<file path="src/rtl/qpsk_modulator.sv">
// QPSK mapper: one 7-bit word in, four +/-AMP I/Q symbols out over a valid/ready stream.
// The bit layout is the inverse of the receive-side sign slicer, so four symbols round-trip to the word.
module qpsk_modulator #(
  parameter logic signed [15:0] AMP   = 16'sd11585,
  parameter int                 CNT_W = 16
) (
  input  logic                     clk,
  input  logic                     rst_n,
  input  logic [6:0]               data_in,
  input  logic                     data_valid,
  output logic                     data_ready,
  output logic signed [15:0]       sym_real,
  output logic signed [15:0]       sym_imag,
  output logic                     sym_valid,
  input  logic                     sym_ready,
  output logic [1:0]               sym_idx,
  output logic                     sym_last,
  output logic [CNT_W-1:0]         frame_count
);

  localparam logic signed [15:0] NAMP = -AMP;

  typedef enum logic {IDLE, EMIT} state_t;

  state_t              r_state, w_state_nxt;
  logic [6:0]          r_word, w_word_nxt;
  logic [1:0]          r_idx, w_idx_nxt;
  logic                r_last, w_last_nxt;
  logic signed [15:0]  r_re, w_re_nxt;
  logic signed [15:0]  r_im, w_im_nxt;
  logic [CNT_W-1:0]    r_cnt, w_cnt_nxt;
  logic [31:0]         w_map;
  logic                w_end_hs;

  // Pairs map lo->I sign, hi->Q sign; the last symbol carries bit 0 on Q with I pinned positive.
  function automatic logic [31:0] map_sym(input logic [6:0] w, input logic [1:0] idx);
    logic hi, lo;
    case (idx)
      2'd0:    begin hi = w[6]; lo = w[5]; end
      2'd1:    begin hi = w[4]; lo = w[3]; end
      2'd2:    begin hi = w[2]; lo = w[1]; end
      default: begin hi = w[0]; lo = 1'b0; end
    endcase
    return {(lo ? NAMP : AMP), (hi ? NAMP : AMP)};
  endfunction

  assign w_end_hs   = (r_state == EMIT) && (r_idx == 2'd3) && sym_ready;
  assign data_ready = (r_state == IDLE) || w_end_hs;

  always_comb begin
    w_state_nxt = r_state;
    w_word_nxt  = r_word;
    w_idx_nxt   = r_idx;
    w_last_nxt  = r_last;
    w_re_nxt    = r_re;
    w_im_nxt    = r_im;
    w_cnt_nxt   = r_cnt;
    w_map       = '0;
    case (r_state)
      IDLE: begin
        if (data_valid) begin
          w_map       = map_sym(data_in, 2'd0);
          w_state_nxt = EMIT;
          w_word_nxt  = data_in;
          w_idx_nxt   = 2'd0;
          w_last_nxt  = 1'b0;
          w_re_nxt    = w_map[31:16];
          w_im_nxt    = w_map[15:0];
        end
      end
      EMIT: begin
        if (sym_ready) begin
          if (r_idx != 2'd3) begin
            w_map      = map_sym(r_word, r_idx + 2'd1);
            w_idx_nxt  = r_idx + 2'd1;
            w_last_nxt = (r_idx == 2'd2);
            w_re_nxt   = w_map[31:16];
            w_im_nxt   = w_map[15:0];
          end else begin
            w_cnt_nxt = r_cnt + CNT_W'(1);
            if (data_valid) begin
              // Next word chained in on the same edge, so there is no bubble.
              w_map      = map_sym(data_in, 2'd0);
              w_word_nxt = data_in;
              w_idx_nxt  = 2'd0;
              w_last_nxt = 1'b0;
              w_re_nxt   = w_map[31:16];
              w_im_nxt   = w_map[15:0];
            end else begin
              w_state_nxt = IDLE;
              w_idx_nxt   = 2'd0;
              w_last_nxt  = 1'b0;
              w_re_nxt    = '0;
              w_im_nxt    = '0;
            end
          end
        end
      end
      default: w_state_nxt = IDLE;
    endcase
  end

  always_ff @(posedge clk or negedge rst_n) begin
    if (!rst_n) r_state <= IDLE;
    else        r_state <= w_state_nxt;
  end

  always_ff @(posedge clk or negedge rst_n) begin
    if (!rst_n) begin
      r_word <= '0;
      r_idx  <= '0;
      r_last <= 1'b0;
      r_re   <= '0;
      r_im   <= '0;
      r_cnt  <= '0;
    end else begin
      r_word <= w_word_nxt;
      r_idx  <= w_idx_nxt;
      r_last <= w_last_nxt;
      r_re   <= w_re_nxt;
      r_im   <= w_im_nxt;
      r_cnt  <= w_cnt_nxt;
    end
  end

  assign sym_valid   = (r_state == EMIT);
  assign sym_real    = r_re;
  assign sym_imag    = r_im;
  assign sym_idx     = r_idx;
  assign sym_last    = r_last;
  assign frame_count = r_cnt;

endmodule

</file>
<file path="config.mk">
export PLATFORM = asap7
export DESIGN_NAME = qpsk_modulator
export DESIGN_NICKNAME = d
export VERILOG_FILES = /design/src/rtl/qpsk_modulator.sv
export SDC_FILE = /design/constraint.sdc
export NUM_CORES = 1
export LEC_CHECK = 0
export ABC_CLOCK_PERIOD_IN_PS = 237
export BUFFER_PORTS_ARGS = -buffer_cell BUFx2_ASAP7_75t_R
export CORE_MARGIN = 1.2
export CORE_UTILIZATION = 40
export CORNER = TC
export CTS_CLUSTER_DIAMETER = 20
export CTS_CLUSTER_SIZE = 10
export DETAILED_ROUTE_END_ITERATION = 8
export PLACE_DENSITY_LB_ADDON = 0.05
export SLEW_MARGIN = 20
export SYNTH_ARGS = -nofsm -noshare
export SYNTH_HDL_FRONTEND = slang
export SYNTH_SLANG_ARGS = --single-unit
</file>
<file path="constraint.sdc">
# times in ps, capacitances in fF
create_clock -name clk -period 237 [get_ports clk]
set_input_delay 47.4 -clock clk [delete_from_list [all_inputs] [get_ports clk]]
set_output_delay 47.4 -clock clk [all_outputs]
set_load 0.5 [all_outputs]
</file>
==> results of run 1 <==
[worst max path at each step]
| stage | slack (ps) | end | start |
|---|---|---|---|
| finish | -27 | frame_count[12] | sym_idx[0] |
| global route | -31 | frame_count[13] | sym_idx[0] |
| CTS | -24 | frame_count[13] | sym_idx[0] |
| detailed placement | -34 | frame_count[9] | frame_count[2] |
| global placement | -26 | frame_count[9] | frame_count[2] |
| floorplan | -27 | frame_count[10] | sym_idx[0] |
[cells by family (layout without fill, tap and decap cells)]
kind of cell              count (synthesis)  after routing  share of synthesized area
and+or+nand+nor                          33             34                      0.128
AOI/OAI and AO/OA                        34             34                      0.156
buffers and inverters                    62            139                      0.157
other                                     1             30                    0.00178
DFF                                      30             30                      0.463
xor gates and xnor gates                 14             14                     0.0944
[repair_timing]
action / CTS / global route
hold buffers: 0 / 0
pin swaps: 7 / 5
gates resized for setup: 17 / 14
setup buffers: 9 / 9
cloned: 1 / 0
setup endpoints to repair: 20 / 37
endpoints found under the hold margin: 0 / 0
[flip-flops by register name, indices dropped and copies added, names as in the netlist]
register	flops
frame_count	16
r_word	5
sym_idx	2
sym_imag	2
sym_last	1
sym_real	3
sym_valid	1
[cell usage in the layout (no fill, tap or decap), types with 6 or more instances in the layout]
| cell | synthesis | routed |
|---|---|---|
| BUFx6f | 2 | 11 |
| TIEHIx1 | 1 | 30 |
| XNOR2x2 | 9 | 9 |
| BUFx3 | 1 | 33 |
| INVx1 | 28 | 23 |
| AO21x1 | 12 | 12 |
| AND2x2 | 6 | 6 |
| AOI21x1 | 8 | 8 |
| DFFASRHQNx1 | 30 | 30 |
| BUFx2 | 31 | 64 |
| OR4x1 | 7 | 7 |
[power groups by stage]
stage	combinational [mW]	sequential (mW)	clock, mW
final	0.511	0.263	0.110
after global routing	0.539	0.267	0.117
after CTS	0.476	0.262	0.111
after detailed placement	0.429	0.267	0
after global placement	0.425	0.265	0
after floorplan	0.299	0.271	0
[area by class of cell]
cell class | instances | area [sq um] | area share
sequential | 30 | 11.4 | 0.327
multi-input combinational | 82 | 9.46 | 0.272
timing repair buffer | 103 | 8.79 | 0.253
tap | 56 | 1.63 | 0.0469
inverter | 28 | 1.40 | 0.0402
tie | 30 | 1.31 | 0.0377
clock buffer | 7 | 0.744 | 0.0214
clock inverter | 1 | 0.0875 | 0.00251
[layer usage]
layer,GRT usage,up-vias,share of wire
M2,0.128,995,0.36
M4,0.0362,31,0.13
M5,0.0186,0,0.038
M1,-,713,-
M7,0,-,0
M6,0,0,0
M3,0.129,101,0.48
[metrics by stage]
step | instance area [sq um] | setup slack (ps) | setup TNS (ps) | power, mW | hold slack, ps
detailed placement | 31.3 | -33.9 | -299 | 0.696 | 58.0
finish | 34.8 | -26.6 | -315 | 0.884 | 10.4
global placement | 31.3 | -26.0 | -233 | 0.690 | 57.4
global route | 34.8 | -30.7 | -409 | 0.924 | 5.61
floorplan | 25.8 | -27.3 | -252 | 0.570 | 26.2
CTS | 33.6 | -23.9 | -283 | 0.849 | 9.09
[worst reg2reg max path, stage delays in order (launching register included)]
cell and delay (ps):
DFFASRHQNx1 69, OR4x1 45, BUFx3 21, OR4x1 47, OR3x1 36, XNOR2x2 29
==> flow_summary_export.csv, run 1 <==
group,metric,value,unit
floorplanning,initial_utilization,0.418,
floorplanning,design.die.area,105,sq um
worst_setup_path,critPathTopFamily,"simple AND/OR/NAND/NOR gates",
logic_synthesis,ys.flop_type,"DFFASRHQNx1",
logic_synthesis,synth_top_cell_by_area,"DFFASRHQNx1",
clocking,cts_buffer_depth,2,
worst_setup_path,cp_max_fo,5,
global_route,grt_pass1_vias,1803,
logic_synthesis,synth_common_cells,"BUFx2, DFFASRHQNx1, INVx1, AO21x1, XNOR2x2",
power,internal_power,0.578,mW
finish,drive_gt1_frac,0.502,
detailed_routing,finalWirelength,528,um
clocking,insertion_delay,52,ps
power,p_per_area,25400,nW/um^2
clocking,path_clk_slew,32,ps
detailed_routing,first_pass_iters,2,
worst_hold_path,hold_depth,2,
placed_design,gp_congestion,0.533,
power,seqPwrFrac,0.297,
detailed_routing,routed-wl-m3,252,um
timing,finalHoldViolCount,0,
clocking,cts_buffers,5,
timing,worst_slack,-26.6,ps
timing,tightest_slew,134,ps
worst_setup_path,cp_num_cells,5,
timing,finalCritPeriodShare,1.11,
logic_synthesis,synth_top_cell_area_share,0.463,
logic_synthesis,netlist_area,24.6,sq um
worst_setup_path,r2r-start,"sym_idx[0]",
timing,maxSlewViolCount,0,
run,cap_violations,0,
detailed_routing,m4WireLength,66,um
worst_hold_path,hold_start,"data_in[0]",
logic_synthesis,synth_most_common_cell,"BUFx2",
worst_setup_path,r2r-end,"frame_count[12]",
worst_setup_path,worstRegToRegCells,5,
worst_setup_path,cp.arrival,298,ps
worst_setup_path,cp_common_cell,"OR4x1",
timing,fin_crit,264,ps
floorplanning,die_y,10.2,um
global_route,grt_max_degree,31,
detailed_routing,drcViolationCount,0,
logic_synthesis,yosys-top-cells-area,"DFFASRHQNx1, BUFx2, XNOR2x2",
detailed_routing,route.vias.total,1840,
worst_setup_path,reg2reg_slack,-27,ps
timing,max_freq,3790,MHz
worst_setup_path,path_buf_inv,1,
floorplanning,die_w,10.2,um
power,p_comb_frac,0.578,
detailed_routing,wl_per_cell,1.57,um
placed_design,place_inst,310,
detailed_routing,first_iter_violations,35,
logic_synthesis,async_reset_ff_frac,1.00,
logic_synthesis,seq_area_frac_synth,0.463,
global_route,globalRouteOverflowTotal,0,
floorplanning,rows,28,
worst_setup_path,critical_path_required,271,ps
finish,diodes,0,
timing,setup_viol,17,
floorplanning,core_region_area,58.8,sq um
detailed_routing,drt-m2-wl,189,um
global_route,grt_pass1_wl,836,um
clocking,cts_root_buf,"BUFx2",
clocking,htreeDepth,2,
worst_setup_path,path_cells,"OR4x1, BUFx3, OR4x1, OR3x1, XNOR2x2",
finish,fin_cells,337,
power,p_sw,0.306,mW
placed_design,dp_hpwl,402,um
timing,relSlewSlack,0.581,
power,leakage,26.1,nW
timing,rsz0062_at_grt,"true",
worst_setup_path,max_stage_delay,69,ps
worst_hold_path,holdPathEnd,"r_word[0]",
clocking,cts_sinks,30,
worst_setup_path,worstSetupPathType,"flip-flop to flip-flop",
clocking,cts_tree,"done",
detailed_routing,ant_nets,0,
status,failed_checks,"negative setup slack",
power,clockPowerShare,0.124,
detailed_routing,viasPerCell,5.46,
worst_setup_path,cp-end-kind,"flip-flop",
power,vdd_ir_drop_max,5760,uV
timing,clock_skew,5.13,ps
status,outcome,"complete, but fails checks",
worst_setup_path,slowest_stage,"DFFASRHQNx1",
finish,syn2layout_area_growth,41.7,%
worst_setup_path,critPathLaunchType,"flip-flop",
logic_synthesis,synthCells,174,
logic_synthesis,synth_seq_cells,30,
global_route,grtUsageTotal,0.0638,
power,p_sw_frac,0.346,
finish,post-route-util,0.592,
finish,fin_nets,291,
worst_hold_path,hold_path.class,"primary input to flip-flop",
logic_synthesis,synthDistinctLibCells,26,
placed_design,io_buffers,63,
finish,nFillCells,320,
logic_synthesis,yosys_warnings,1,
floorplanning,num_io_pins,64,
logic_synthesis,syn_avg_cell_area,0.141,sq um
No activity file was read; power rests on OpenSTA's default activity.
==> inputs of run 2 (changes only) <==
==> constraint.sdc (replaced) <==
# times in ps, capacitances in fF
create_clock -name clk -period 237 [get_ports clk]
set_input_delay 0 -clock clk [delete_from_list [all_inputs] [get_ports clk]]
set_output_delay 0 -clock clk [all_outputs]
set_load 0.5 [all_outputs]
==> flow_summary_export.csv, run 2 (synthesis gave the netlist of run 1 again) <==
group,metric,value,unit
finish,diodes,0,
finish,drive_gt1_frac,0.502,
clocking,cts_buffer_depth,2,
power,leakage,23.9,nW
power,p_per_area,23600,nW/um^2
worst_hold_path,hold_start,"sym_ready",
timing,maxSlewViolCount,0,
power,p_sw_frac,0.349,
placed_design,place_inst,309,
global_route,grtUsageTotal,0.0616,
finish,seqCellArea,11.4,sq um
detailed_routing,wl_per_cell,1.48,um
worst_setup_path,critical_path_required,271,ps
detailed_routing,viasPerCell,5.49,
clocking,path_clk_slew,31,ps
detailed_routing,first_pass_iters,2,
timing,clock_skew,5.43,ps
worst_setup_path,cp.arrival,296,ps
placed_design,dp_hpwl,399,um
clocking,cts_tree,"done",
finish,nFillCells,355,
detailed_routing,finalWirelength,509,um
status,failed_checks,"negative setup slack",
global_route,globalRouteOverflowTotal,0,
floorplanning,num_io_pins,64,
timing,setup_viol,14,
clocking,htreeDepth,2,
worst_setup_path,cp-end-kind,"flip-flop",
timing,rsz0062_at_grt,"true",
finish,syn2layout_area_growth,39.8,%
finish,multi_input_area,9.46,sq um
floorplanning,die_w,10.2,um
run,cap_violations,0,
worst_setup_path,cp_max_fo,5,
floorplanning,design.die.area,105,sq um
timing,fin_crit,262,ps
power,seqPwrFrac,0.323,
floorplanning,die_y,10.2,um
power,vdd_ir_drop_max,4620,uV
worst_setup_path,r2r-start,"frame_count[0]",
worst_setup_path,critPathLaunchType,"flip-flop",
finish,fin_nets,299,
detailed_routing,first_iter_violations,25,
timing,tightest_slew,133,ps
power,p_sw,0.284,mW
finish,largest_register_ffs,16,
finish,layout_commonest_cell,"BUFx2",
detailed_routing,route.vias.total,1895,
global_route,grt_max_degree,31,
power,p_comb_frac,0.544,
floorplanning,rows,28,
status,outcome,"complete, but fails checks",
clocking,cts_sinks,30,
timing,max_freq,3810,MHz
clocking,cts_buffers,5,
worst_hold_path,hold_path.class,"primary input to flip-flop",
worst_setup_path,worstSetupPathType,"flip-flop to flip-flop",
floorplanning,core_region_area,58.8,sq um
timing,whs,4.87,ps
clocking,cts_root_buf,"BUFx2",
timing,relSlewSlack,0.584,
power,totalPowerFinal,0.812,mW
timing,finalCritPeriodShare,1.11,
finish,post-route-util,0.584,
floorplanning,initial_utilization,0.418,
power,internal_power,0.528,mW
timing,finalHoldViolCount,0,
placed_design,gp_congestion,0.528,
detailed_routing,drcViolationCount,0,
global_route,grt_pass1_vias,1886,
timing,finalSetupTns,-212,ps
placed_design,io_buffers,63,
finish,final_cell_mix,"BUFx2, DFFASRHQNx1, TIEHIx1, INVx1, BUFx3",
worst_setup_path,critPathLaunch,"frame_count[0]",
finish,fin_cells,345,
clocking,insertion_delay,50,ps
global_route,grt_pass1_wl,825,um
power,clockPowerShare,0.133,
timing,worst_slack,-25.3,ps
detailed_routing,ant_nets,0,
run 2: changes by cell type in the layout (fill, tap and decap cells not counted):
| cell | delta |
|---|---|
| BUFx2 | +29 |
| INVx1 | +4 |
| INVx5 | -1 |
| INVx4 | -3 |
| INVx2 | -1 |
| BUFx6f | -10 |
| BUFx3 | -10 |
run 2: power by group through the flow:
stage                     clock network [mW]  registers [mW]  logic, mW
after CTS                              0.110           0.263      0.447
after global routing                   0.115           0.267      0.468
after detailed placement                   0           0.268      0.428
after global placement                     0           0.266      0.425
final                                  0.108           0.262      0.442
after floorplan                            0           0.271      0.299
run 2: layout make-up:
type	instances	share of cell area
inverter	28	0.0361
clock buffer	8	0.0238
tap	56	0.0476
sequential	30	0.331
multi-input combinational	82	0.276
tie	30	0.0382
timing repair buffer	111	0.248
run 2: per-stage QoR:
step / worst slack [ps] / instance area (sq um)
floorplan: -27.3 / 25.8
global placement: -26.1 / 31.3
detailed placement: -32.3 / 31.3
CTS: -26.7 / 34.3
global route: -27.5 / 34.3
finish: -25.3 / 34.3
run 2: final timing paths:
check	slack, ps	to	cells past startpoint
worst max register to register	-25	frame_count[11]	4
min in group asynchronous	13	sym_imag[13]	4
worst min register to register	56	sym_imag[14]	1
worst max-delay path	-25	frame_count[11]	4
worst min-delay path	5	sym_idx[0]	4
max in group asynchronous	189	frame_count[6]	4
run 2: repair_timing:
action | in CTS | in global routing
setup endpoints to repair | 16 | 15
setup buffers | 3 | 0
resized for setup | 4 | 0
pin swaps | 7 | 4
hold buffers | 24 | 0
endpoints found under the hold margin | 43 | 0
gates cloned | 1 | 0
run 2: routing by layer:
layer  up-vias  track usage  part of all wire  routed length [um]
M7           -            0                 0                   0
M6           0            0                 0                   0
M5           0       0.0194             0.039                  20
M4          28       0.0295              0.13                  67
M3         122        0.129              0.48                 242
M2        1015        0.122              0.35                 178
M1         730            -                 -                   -
run 2: worst max-delay path: stages, from the launching register on:
cell and delay [ps]:
DFFASRHQNx1 66, OR4x1 44, OR4x2 54, OR5x1 50, XNOR2x2 31
